<file path="src/rtl/sm_arith_pkg.sv">
// Shared widths, state encoding and sign-magnitude helpers for the
// sign-magnitude multiplier/divider pair in the arithmetic unit.
package sm_arith_pkg;

  localparam int DIVIDEND_W = 16;  // {sign, unused, mag[13:0]}
  localparam int OPERAND_W  = 8;   // {sign, mag[6:0]}
  localparam int MAG_W      = 7;
  localparam int DMAG_W     = 14;

  typedef enum logic [1:0] {
    IDLE   = 2'd0,
    RUN    = 2'd1,
    FINISH = 2'd2
  } div_state_e;

  // Sign field of an 8-bit sign-magnitude operand.
  function automatic logic sm_sign(input logic [OPERAND_W-1:0] v);
    return v[OPERAND_W-1];
  endfunction

  // Magnitude field of an 8-bit sign-magnitude operand.
  function automatic logic [MAG_W-1:0] sm_mag(input logic [OPERAND_W-1:0] v);
    return v[MAG_W-1:0];
  endfunction

  // Pack sign and magnitude; a zero magnitude is always reported as +0.
  function automatic logic [OPERAND_W-1:0] sm_pack(input logic s,
                                                   input logic [MAG_W-1:0] m);
    return {s & (m != '0), m};
  endfunction

endpackage

</file>
<file path="src/rtl/sm_div_step.sv">
// One restoring-division step: shift in the next dividend bit, subtract the
// divisor magnitude when it fits, and report the resulting quotient bit.
module sm_div_step
  import sm_arith_pkg::*;
(
  input  logic [OPERAND_W-1:0] rem_i,
  input  logic                 bit_i,
  input  logic [MAG_W-1:0]     dmag_i,
  output logic [OPERAND_W-1:0] rem_o,
  output logic                 q_o
);

  logic [OPERAND_W:0] shifted;

  // Trial subtraction; the remainder stays below the divisor so 8 bits suffice.
  always_comb begin
    shifted = {rem_i, bit_i};
    q_o     = 1'b0;
    rem_o   = shifted[OPERAND_W-1:0];
    if (shifted >= {2'b00, dmag_i}) begin
      q_o   = 1'b1;
      rem_o = OPERAND_W'(shifted - {2'b00, dmag_i});
    end
  end

endmodule

</file>
<file path="src/rtl/sm_divider.sv">
// Sequential sign-magnitude divider: 14 restoring steps on the dividend
// magnitude, then sign/saturation/divide-by-zero fix-up in FINISH.
// Handshake: a start seen while state is IDLE is accepted on that edge;
// busy stays high until the edge that raises done for one cycle, and the
// results plus flags hold until the next done. start outside IDLE is dropped.
module sm_divider
  import sm_arith_pkg::*;
(
  input  logic                  clk,
  input  logic                  rst,
  input  logic                  start,
  input  logic [DIVIDEND_W-1:0] dividend,
  input  logic [OPERAND_W-1:0]  divisor,
  output logic                  busy,
  output logic                  done,
  output logic [OPERAND_W-1:0]  quotient,
  output logic [OPERAND_W-1:0]  remainder,
  output logic                  div_by_zero,
  output logic                  overflow,
  output div_state_e            state_dbg
);

  div_state_e             state_q, state_d;
  logic [3:0]             cnt_q, cnt_d;
  logic [OPERAND_W-1:0]   rem_q, rem_d;
  logic [DMAG_W-1:0]      quo_q, quo_d;
  logic [DMAG_W:0]        dvd_q, dvd_d;
  logic                   dsign_q, dsign_d;
  logic [OPERAND_W-1:0]   dvs_q, dvs_d;
  logic                   busy_q, busy_d;
  logic                   done_q, done_d;
  logic [OPERAND_W-1:0]   quotient_q, quotient_d;
  logic [OPERAND_W-1:0]   remainder_q, remainder_d;
  logic                   dbz_q, dbz_d;
  logic                   ovf_q, ovf_d;

  logic [OPERAND_W-1:0]   step_rem;
  logic                   step_q;
  logic                   q_sign;
  logic                   q_ovf;

  sm_div_step u_step (
    .rem_i  (rem_q),
    .bit_i  (dvd_q[cnt_q]),
    .dmag_i (sm_mag(dvs_q)),
    .rem_o  (step_rem),
    .q_o    (step_q)
  );

  // Next-state, datapath and result fix-up.
  always_comb begin
    state_d     = state_q;
    cnt_d       = cnt_q;
    rem_d       = rem_q;
    quo_d       = quo_q;
    dvd_d       = dvd_q;
    dsign_d     = dsign_q;
    dvs_d       = dvs_q;
    busy_d      = busy_q;
    done_d      = 1'b0;
    quotient_d  = quotient_q;
    remainder_d = remainder_q;
    dbz_d       = dbz_q;
    ovf_d       = ovf_q;
    q_sign      = dsign_q ^ sm_sign(dvs_q);
    q_ovf       = |quo_q[DMAG_W-1:MAG_W];

    case (state_q)
      IDLE: begin
        if (start) begin
          // Bit 14 of the dividend is masked off: it carries no magnitude.
          dvd_d   = dividend[DMAG_W:0] & {1'b0, {DMAG_W{1'b1}}};
          dsign_d = dividend[DIVIDEND_W-1];
          dvs_d   = divisor;
          cnt_d   = 4'(DMAG_W - 1);
          rem_d   = '0;
          quo_d   = '0;
          busy_d  = 1'b1;
          state_d = RUN;
        end
      end
      RUN: begin
        rem_d = step_rem;
        quo_d = {quo_q[DMAG_W-2:0], step_q};
        cnt_d = cnt_q - 4'd1;
        if (cnt_q == 4'd0) state_d = FINISH;
      end
      FINISH: begin
        if (sm_mag(dvs_q) == '0) begin
          quotient_d  = {q_sign, {MAG_W{1'b1}}};
          remainder_d = '0;
          dbz_d       = 1'b1;
          ovf_d       = 1'b0;
        end else begin
          quotient_d  = sm_pack(q_sign, q_ovf ? {MAG_W{1'b1}} : quo_q[MAG_W-1:0]);
          remainder_d = sm_pack(dsign_q, rem_q[MAG_W-1:0]);
          dbz_d       = 1'b0;
          ovf_d       = q_ovf;
        end
        busy_d  = 1'b0;
        done_d  = 1'b1;
        state_d = IDLE;
      end
      default: state_d = IDLE;
    endcase
  end

  // State and result registers with synchronous reset.
  always_ff @(posedge clk) begin
    if (rst) begin
      state_q     <= IDLE;
      cnt_q       <= '0;
      rem_q       <= '0;
      quo_q       <= '0;
      dvd_q       <= '0;
      dsign_q     <= 1'b0;
      dvs_q       <= '0;
      busy_q      <= 1'b0;
      done_q      <= 1'b0;
      quotient_q  <= '0;
      remainder_q <= '0;
      dbz_q       <= 1'b0;
      ovf_q       <= 1'b0;
    end else begin
      state_q     <= state_d;
      cnt_q       <= cnt_d;
      rem_q       <= rem_d;
      quo_q       <= quo_d;
      dvd_q       <= dvd_d;
      dsign_q     <= dsign_d;
      dvs_q       <= dvs_d;
      busy_q      <= busy_d;
      done_q      <= done_d;
      quotient_q  <= quotient_d;
      remainder_q <= remainder_d;
      dbz_q       <= dbz_d;
      ovf_q       <= ovf_d;
    end
  end

  assign busy        = busy_q;
  assign done        = done_q;
  assign quotient    = quotient_q;
  assign remainder   = remainder_q;
  assign div_by_zero = dbz_q;
  assign overflow    = ovf_q;
  assign state_dbg   = state_q;

endmodule

</file>
<file path="config.mk">
export PLATFORM = ihp-sg13g2
export DESIGN_NAME = sm_divider
export DESIGN_NICKNAME = d
export VERILOG_FILES = /design/src/rtl/sm_arith_pkg.sv /design/src/rtl/sm_div_step.sv /design/src/rtl/sm_divider.sv
export SDC_FILE = /design/constraint.sdc
export NUM_CORES = 1
export LEC_CHECK = 0
export ABC_AREA = 0
export ABC_CLOCK_PERIOD_IN_PS = 2000
export BUFFER_PORTS_ARGS = -buffer_cell sg13g2_buf_2
export CORE_MARGIN = 25
export CORE_UTILIZATION = 30
export CTS_BUF_LIST = sg13g2_buf_16
export DETAILED_ROUTE_END_ITERATION = 16
export GPL_TIMING_DRIVEN = 0
export PLACE_DENSITY = 0.58
export SLEW_MARGIN = 20
export SYNTH_ARGS = -nofsm -noshare
export SYNTH_HDL_FRONTEND = slang
export SYNTH_SLANG_ARGS = --single-unit
export TNS_END_PERCENT = 100
</file>
<file path="constraint.sdc">
create_clock -name clk -period 2 [get_ports clk]
set_input_delay 0.2 -clock clk [delete_from_list [all_inputs] [get_ports clk]]
set_output_delay 0.2 -clock clk [all_outputs]
set_load 0.005 [all_outputs]
</file>
Word level (Yosys, flattened, before mapping)
Cells that the tools add are included.

operators by class
  $add $sub $neg = 2
  multiply operators = 0
  div/mod/pow operators = 0
  $lt $le $gt $ge = 2
  equality and inequality tests = 4
  shift operators = 0
  mux-type cells = 21
  bitwise gates (word level) = 3
  reduce and logical (&&, ||, !) cells = 12

operators with widths
  operator                                            count
  two-way mux 8 bit                                   4
  one-hot mux 14 bit (2 select lines)                 1
  one-hot mux 8 bit (2 select lines)                  1
  two-way mux 14 bit                                  1
  nonzero test 7 bit                                  2
  >= comparator 9 x 7 -> 1 bit                        1
  one-hot mux 4 bit (2 select lines)                  1
  AND reduction 2 bit                                 4
  subtractor 8 x 7 -> 8 bit                           1
  logical NOT 7 bit                                   1
  two-way mux 7 bit                                   1
  OR reduction 7 bit                                  1
  two-way mux 1 bit                                   6
  < comparator 4 x 5 -> 1 bit, second input constant  1
  binary-select mux 1 bit (select 4 bit)              1
  logical NOT 4 bit                                   1
  two-way mux 2 bit                                   2
  two-way mux 4 bit                                   1
  != test 2 bit, second input constant                2
  one-hot mux 2 bit (2 select lines)                  1
  nonzero test 2 bit                                  2
  subtractor 4 x 1 -> 4 bit, second input constant    1
  AND 1 bit                                           2
  == test 2 x 1 -> 1 bit, second input constant       1
  4 further kinds                                     4

word-level totals
  flip-flop bits (word level) = 71
  bits in latches = 0
  RAM bits = 0
  bits in read-only memories = 0
  bits of input ports = 27
  output and inout port bits = 22
  word-level logic and storage cells = 57
  memories kept = 0

Depth between registers and ports, before layout
Gate-level depths: netlist (run 1).

  depth after elaboration = 5
  mapped depth = 10

Hierarchy
A second synthesis (run 1) with hierarchy kept.

unflattened totals
  cells, all modules = 394
  area, all modules = 6,560.8 µm²

by module, submodules not included
  module       times used  cells each  area an instance (µm²)  seq. area each (µm²)
  sm_divider   1           317         5,782.4                 3,478.2
  sm_div_step  1           77          778.3                   0.0

Worst setup path after synthesis (run 1)
Ideal clock, no wire load.

  kind = flip-flop to flip-flop
  start point = register cnt_q[2]
  end point = register rem_q[3]
  setup time = 0.123 ns
  data arrival time = 1.543 ns
  path slack = 0.334 ns
  stages on the path, launching flop included = 11
  period minus slack after synthesis = 1.666 ns
  cells stage by stage = dfrbpq_1 buf_8 nand2b_1 nand4_1 nand4_1 a221oi_1 nor4_1 nor4_2 nand2_2 or4_1 nand4_1

between the ends
  longest elaborated chain between the ends = 5

ends and longest elaborated chain
  element                                                                           line                                  RTL
  start, declared                                                                   sm_divider.sv:24                      logic [3:0] cnt_q, cnt_d;
  start signal, assigned                                                            sm_divider.sv:126                     cnt_q <= cnt_d;
  binary-select mux 1 bit (select 4 bit) (*)                                        sm_divider.sv:44                      .bit_i (dvd_q[cnt_q]),
  two-way mux 1 bit (not written as such) (*)                                       sm_divider.sv:44
  subtractor 8 x 7 -> 8 bit / >= comparator 9 x 7 -> 1 bit (equally long branches)  sm_div_step.sv:22, sm_div_step.sv:20
  two-way mux 8 bit (*)                                                             sm_div_step.sv:20                     if (shifted >= {2'b00, dmag_i}) begin
  one-hot mux 8 bit (2 select lines) (*)                                            sm_divider.sv:68                      case (state_q)
  end signal, assigned                                                              sm_divider.sv:127                     rem_q <= rem_d;
  end, declared                                                                     sm_divider.sv:25                      logic [OPERAND_W-1:0] rem_q, rem_d;

Mark *: on every way between the ends. The rest lies on a longest branch, timed or not. The select of a mux whose other input is x is not followed.
A chain may end at the register's enable or synchronous reset.

Worst setup path in the final report (run 1)
  start point = register cnt_q[2]
  end point = register rem_q[7]

Same word-level chain as after synthesis.

==> results.yml, run 1 <==
outcome:
  status: "finished with violations"
  violations: "fanout limit"
final_layout:
  syn2layout_area_growth_pct: 30.9
  finalNetCount: 605
  antenna_cells: 0
  drive_gt1_share_pct: 13.8
  final_core_util_pct: 40.6
routing:
  drc_errors: 0
  wl_per_cell_um: 22.3
  avgViaCountPerCell: 5.50
  dr_wl_metal3_um: 5940
  drt-pass1-iter-count: 4
  drt_wl_total_um: 13000
  metal2_length_um: 6860
  vias: 3216
  drtIter0Drc: 124
  dr_wl_metal4_um: 231
  ant_nets: 0
die:
  core_mm2: 0.0212
  num_rows: 38
  fp.dieH_um: 198
  die_x_um: 198
  nWellTaps: 0
  dieArea_mm2: 0.0392
  io_pins: 49
  initial_core_util_pct: 31.0
worst_hold_path:
  min_from: "dividend[6]"
  worst_hold_path.num_cells: 3
  min_to: "dvd_q[6]"
  hp-class: "input port to flip-flop"
worst_setup_path:
  crit_arrival_ns: 2.00
  path_class: "flip-flop to flip-flop"
  critPathMaxStageDelay_ns: 0.19
  r2r_start: "cnt_q[2]"
  crit_fanout: 8
  required_ns: 2.10
  cp-end-kind: "flip-flop"
  cp-start-kind: "flip-flop"
  r2r_slack_ns: 0.1
  crit_slowest_cell: "dfrbpq_2"
  crit_chain: "buf_8 -> buf_4 -> nand2b_1 -> nand4_1 -> nand4_1 -> buf_4 -> a221oi_1 -> buf_2 -> buf_1 -> nor3_2 -> nand2_1 -> mux2_1 -> a221oi_1 -> a21o_1"
  r2r-end: "rem_q[7]"
  reg2reg_depth: 14
sta:
  fin_skew_ns: 0.00968
  worst_slew_pin_slew_ns: 0.362
  finalSetupViolCount: 0
  period_needed_ns: 1.90
  hold_viol: 0
  slew_viol_final: 0
  fin_crit_sh_pct: 95.1
  drv_fanout: 1
  slew_headroom_pct: 85.6
  clock.fmax_ghz: 0.526
pwr:
  powerDensity_mw_per_mm2: 490
  p_leak_uw: 0.825
  p_total_uw: 4210
  vdd_drop_max_uv: 6310
placement:
  dp_hpwl_um: 10200
  place.port_buffers: 47
  gp_congestion: 0.492
logic_synthesis:
  synth_top_area_cell: "dfrbpq_1"
  synth-seq-cells: 71
  synth.top_cells.by_count: "dfrbpq_1, nand2_1, inv_1, a21oi_1, nor2_1"
  synthFlopType: "dfrbpq_1"
  yosys_warnings: 1
  yosysMostFrequentCell: "dfrbpq_1"
  synth_cells: 411
  yosysSeqAreaShare_pct: 53.0
  synth_area_mm2: 0.00657
  syn_area_per_cell_um2: 16.0
  synth.top_cell.area_share_pct: 53.0
  ys_types: 33
  synth.area.top_cells: "dfrbpq_1, nand2_1, a21oi_1"
global_route:
  grt_pass1_wl_um: 20800
  grt.overflow.total: 0
  track_usage_pct: 4.66
  antenna_found_initial: 0
  grt_pass1_vias: 3244
  grt_max_degree: 17
clock_network:
  path_clk_slew_ns: 0.02
  clockRootBuffer: "buf_16"
  cts.sinks: 71
  clk_latency_ns: 0.22
  htreeDepth: 4
  numCtsBuffers: 17
  cts_max_path_buffers: 2
  cts_hold_buf: 0
  cts_tree: "done"
job:
  drv_cap: 0
==> cell usage in the layout, fill, tap and decap left out, types with 6 or more instances in the layout <==
master and n:
buf_2 51, nor2_1 27, nor2b_1 7, buf_16 17, nand2_1 68, buf_1 42
a22oi_1 25, nor3_1 18, a221oi_1 7, and2_1 6, or2_1 6, dfrbpq_1 70
a21oi_1 33, inv_1 43, nand2b_1 9, nor4_1 8, tiehi 71, o21ai_1 19
nand3_1 16
==> sequential cells by signal, summed over array words and instances (netlist names) <==
name and cells:
busy 1, cnt_q 4, div_by_zero 1, done 1, dsign_q 1, dvd_q 14, dvs_q 8, overflow 1
quo_q 14, quotient 8, rem_q 8, remainder 8, state_dbg 2
==> repair_timing <==
item / in CTS / in global routing
endpoints found under the setup margin: 7 / 7
gates resized for setup: 1 / 5
setup buffers: 3 / 6
pin swaps: 3 / 6
gates cloned: 0 / 0
==> kinds of logic after synthesis <==
kind of cell	count (synthesis)	synth area share, %
other	1	0.111
and+or+nand+nor	184	24.1
muxes	5	1.71
buffers and inverters	55	5.91
DFF	71	53.0
xor gates and xnor gates	8	1.77
AOI/OAI and AO/OA	87	13.4
==> how the worst max path moves through the flow <==
stage                   from  endpoint  slack (ns)  cells after the start
CTS                 cnt_q[2]  rem_q[3]        0.02                     13
floorplan           cnt_q[2]  rem_q[3]        0.33                     10
finish              cnt_q[2]  rem_q[7]         0.1                     14
detailed placement  cnt_q[2]  rem_q[3]       -0.20                     11
global route        cnt_q[2]  rem_q[0]     -0.0005                     14
global placement    cnt_q[2]  rem_q[3]     -0.0003                     10
==> critical path, delay by kind of cell, from the launching register on <==
kind / cells / cell delay [ns]
DFF: 1 / 0.19
muxes: 1 / 0.15
and+or+nand+nor: 5 / 0.57
AOI/OAI and AO/OA: 3 / 0.37
buffers and inverters: 5 / 0.50
==> cell type report <==
cell class              instances  area [um^2]
repair buffers                 78          670
inverters                      34          185
flip-flops and latches         71         3480
clock buffers                  17          771
clock inverters                 9         49.0
plain buffers                  21          203
fillers                      1359        12600
tie cells                      71          515
multi-input cells             284         2720
==> per-layer routing <==
metal,global-route usage (%),up-vias,part of all wire (%)
Metal1,-,1747,-
Metal2,11.6,1413,53
Metal3,7.53,56,46
Metal4,0,0,1.8
Metal5,0,-,0
==> per-stage QoR <==
stage	worst slack (ns)	hold WS, ns	setup TNS [ns]	area, um^2	cells
2_1_floorplan	0.334	0.268	0	7070	481
6_report	0.0984	0.159	0	8590	585
5_1_grt	-0.000514	0.141	-0.000514	8590	585
4_1_cts	0.0197	0.142	0	8520	579
3_3_place_gp	-0.000340	0.276	-0.000340	7500	528
3_5_place_dp	-0.203	0.279	-1.17	7660	550
==> where the power goes <==
part	switching (uW)	internal, uW
registers	34.1	2010
logic	244	177
clock network	507	1240
Note: power is estimated with default switching activity, not from simulation.
==> inputs of run 2 (changes only) <==
--- a/config.mk
+++ b/config.mk
@@ -6,7 +6,7 @@
 export NUM_CORES = 1
 export LEC_CHECK = 0
 export ABC_AREA = 0
-export ABC_CLOCK_PERIOD_IN_PS = 2000
+export ABC_CLOCK_PERIOD_IN_PS = 2450
 export BUFFER_PORTS_ARGS = -buffer_cell sg13g2_buf_2
 export CORE_MARGIN = 25
 export CORE_UTILIZATION = 30
==> constraint.sdc (replaced) <==
create_clock -name clk -period 2.45 [get_ports clk]
set_input_delay 0.245 -clock clk [delete_from_list [all_inputs] [get_ports clk]]
set_output_delay 0.245 -clock clk [all_outputs]
set_load 0.005 [all_outputs]
==> run 2 against run 1 <==
Effect of this change: the run still ends with fanout limit unresolved; count of clock-buffer cells in the layout did not move; worst setup slack improved by 0.11 ns; fmax fell by 15%; sequential power fell by 18%; cell count fell by 1.4%; clock skew rose by 0.0023 ns; first-iteration DRC count rose by 2.4%; sequential share of layout area rose by 0.48 points; critical endpoint is now rem_q[3]; highest routed layer is now Metal5.
==> results.yml, run 2 (same netlist as run 1, synthesis figures left out) <==
global_route:
  grt_max_degree: 17
  grt.overflow.total: 0
  track_usage_pct: 4.63
  antenna_found_initial: 0
  grt_pass1_wl_um: 20600
  grt_pass1_vias: 3220
placement:
  dp_hpwl_um: 10200
  gp_congestion: 0.492
  place.port_buffers: 47
final_layout:
  syn2layout_area_growth_pct: 29.3
  layout_common_cells: "dfrbpq_1, tiehi, nand2_1"
  finalNetCount: 597
  reg.largest.list: "dvd_q (14), quo_q (14)"
  antenna_cells: 0
  drive_gt1_share_pct: 12.8
  final_core_util_pct: 40.1
sta:
  finalSetupViolCount: 0
  hold_viol: 0
  worst_slew_pin_slew_ns: 0.361
  fin_setup_tns_ns: 0
  slew_viol_final: 0
  fin_skew_ns: 0.0119
  drv_fanout: 1
  period_needed_ns: 2.24
  rsz0062_at_grt: "false"
  fin_crit_sh_pct: 91.4
  slew_headroom_pct: 85.6
  clock.fmax_ghz: 0.447
worst_setup_path:
  required_ns: 2.53
  crit_slowest_cell: "a221oi_1"
  cpMostUsedCell: "nand4_1"
  cp-end-kind: "flip-flop"
  crit_arrival_ns: 2.32
  path_class: "flip-flop to flip-flop"
  crit_chain: "buf_8 -> buf_1 -> nand2_1 -> nand4_1 -> nand4_1 -> a221oi_1 -> nor4_1 -> nor4_2 -> nand2_2 -> or4_1 -> nand4_1"
  cp-start-kind: "flip-flop"
  crit_fanout: 8
  critPathMaxStageDelay_ns: 0.38
die:
  dieArea_mm2: 0.0392
  num_rows: 38
  initial_core_util_pct: 31.0
  fp.dieH_um: 198
  io_pins: 49
  die_x_um: 198
  core_mm2: 0.0212
  nWellTaps: 0
pwr:
  p_leak_uw: 0.830
  powerDensity_mw_per_mm2: 402
  vdd_drop_max_uv: 5830
  p_total_uw: 3410
outcome:
  violations: "fanout limit"
  status: "finished with violations"
clock_network:
  cts_max_path_buffers: 2
  cts_tree: "done"
  numCtsBuffers: 17
  cts_hold_buf: 0
  htreeDepth: 4
  cts.sinks: 71
  path_clk_slew_ns: 0.02
  clockRootBuffer: "buf_16"
  clk_latency_ns: 0.22
job:
  drv_cap: 0
routing:
  ant_nets: 0
  drtIter0Drc: 127
  drt-pass1-iter-count: 4
  wl_per_cell_um: 22.3
  vias: 3193
  drc_errors: 0
  drt_wl_total_um: 12900
  avgViaCountPerCell: 5.53
worst_hold_path:
  hp-class: "input port to flip-flop"
## run 2: path summary, 6_finish.rpt
| kind | startpoint | end | slack [ns] | cells past startpoint |
|---|---|---|---|---|
| max | cnt_q[2] | rem_q[3] | 0.21 | 11 |
| min | dividend[6] | dvd_q[6] | 0.20 | 3 |
| max reg2reg | cnt_q[2] | rem_q[3] | 0.21 | 11 |
| min reg2reg | quotient[7] | quotient[7] | 0.29 | 2 |
## run 2: timing repair
item                                    4_1_cts  5_1_grt
setup buffers                                 0        1
gates resized for setup                       0        0
endpoints found under the setup margin        0        4
## run 2: power breakdown
group | internal [uW] | switching [uW] | total, uW
combinational | 130 | 193 | 323
clock | 1010 | 412 | 1420
sequential | 1640 | 28.9 | 1670
## run 2: routing by layer
layer	GRT usage [%]	routed length [um]
Metal2	11.4	6650
Metal5	0	8
Metal4	0	298
Metal3	7.53	5920
## run 2: critical path, delay by kind of cell, from the launching register on
| family | cells | cell delay (ns) |
|---|---|---|
| compound gates | 1 | 0.38 |
| simple gates | 8 | 1.27 |
| buf+inv | 2 | 0.24 |
| flops | 1 | 0.23 |
## run 2: cell type report
type,instances,area (um^2)
clock inverter,9,49.0
sequential,71,3480
inverter,34,185
buffer,21,203
timing repair buffer,70,595
clock buffer,17,771
tie,71,515
fill,1360,12700
multi-input combinational,284,2690
## run 2: stage by stage
step	setup WS, ns	hold WS [ns]	area [um^2]	instances
2_1_floorplan	0.784	0.268	7070	481
3_3_place_gp	0.450	0.276	7500	528
3_5_place_dp	0.247	0.279	7660	550
4_1_cts	0.229	0.187	8480	576
5_1_grt	0.00944	0.186	8490	577
6_report	0.212	0.203	8490	577
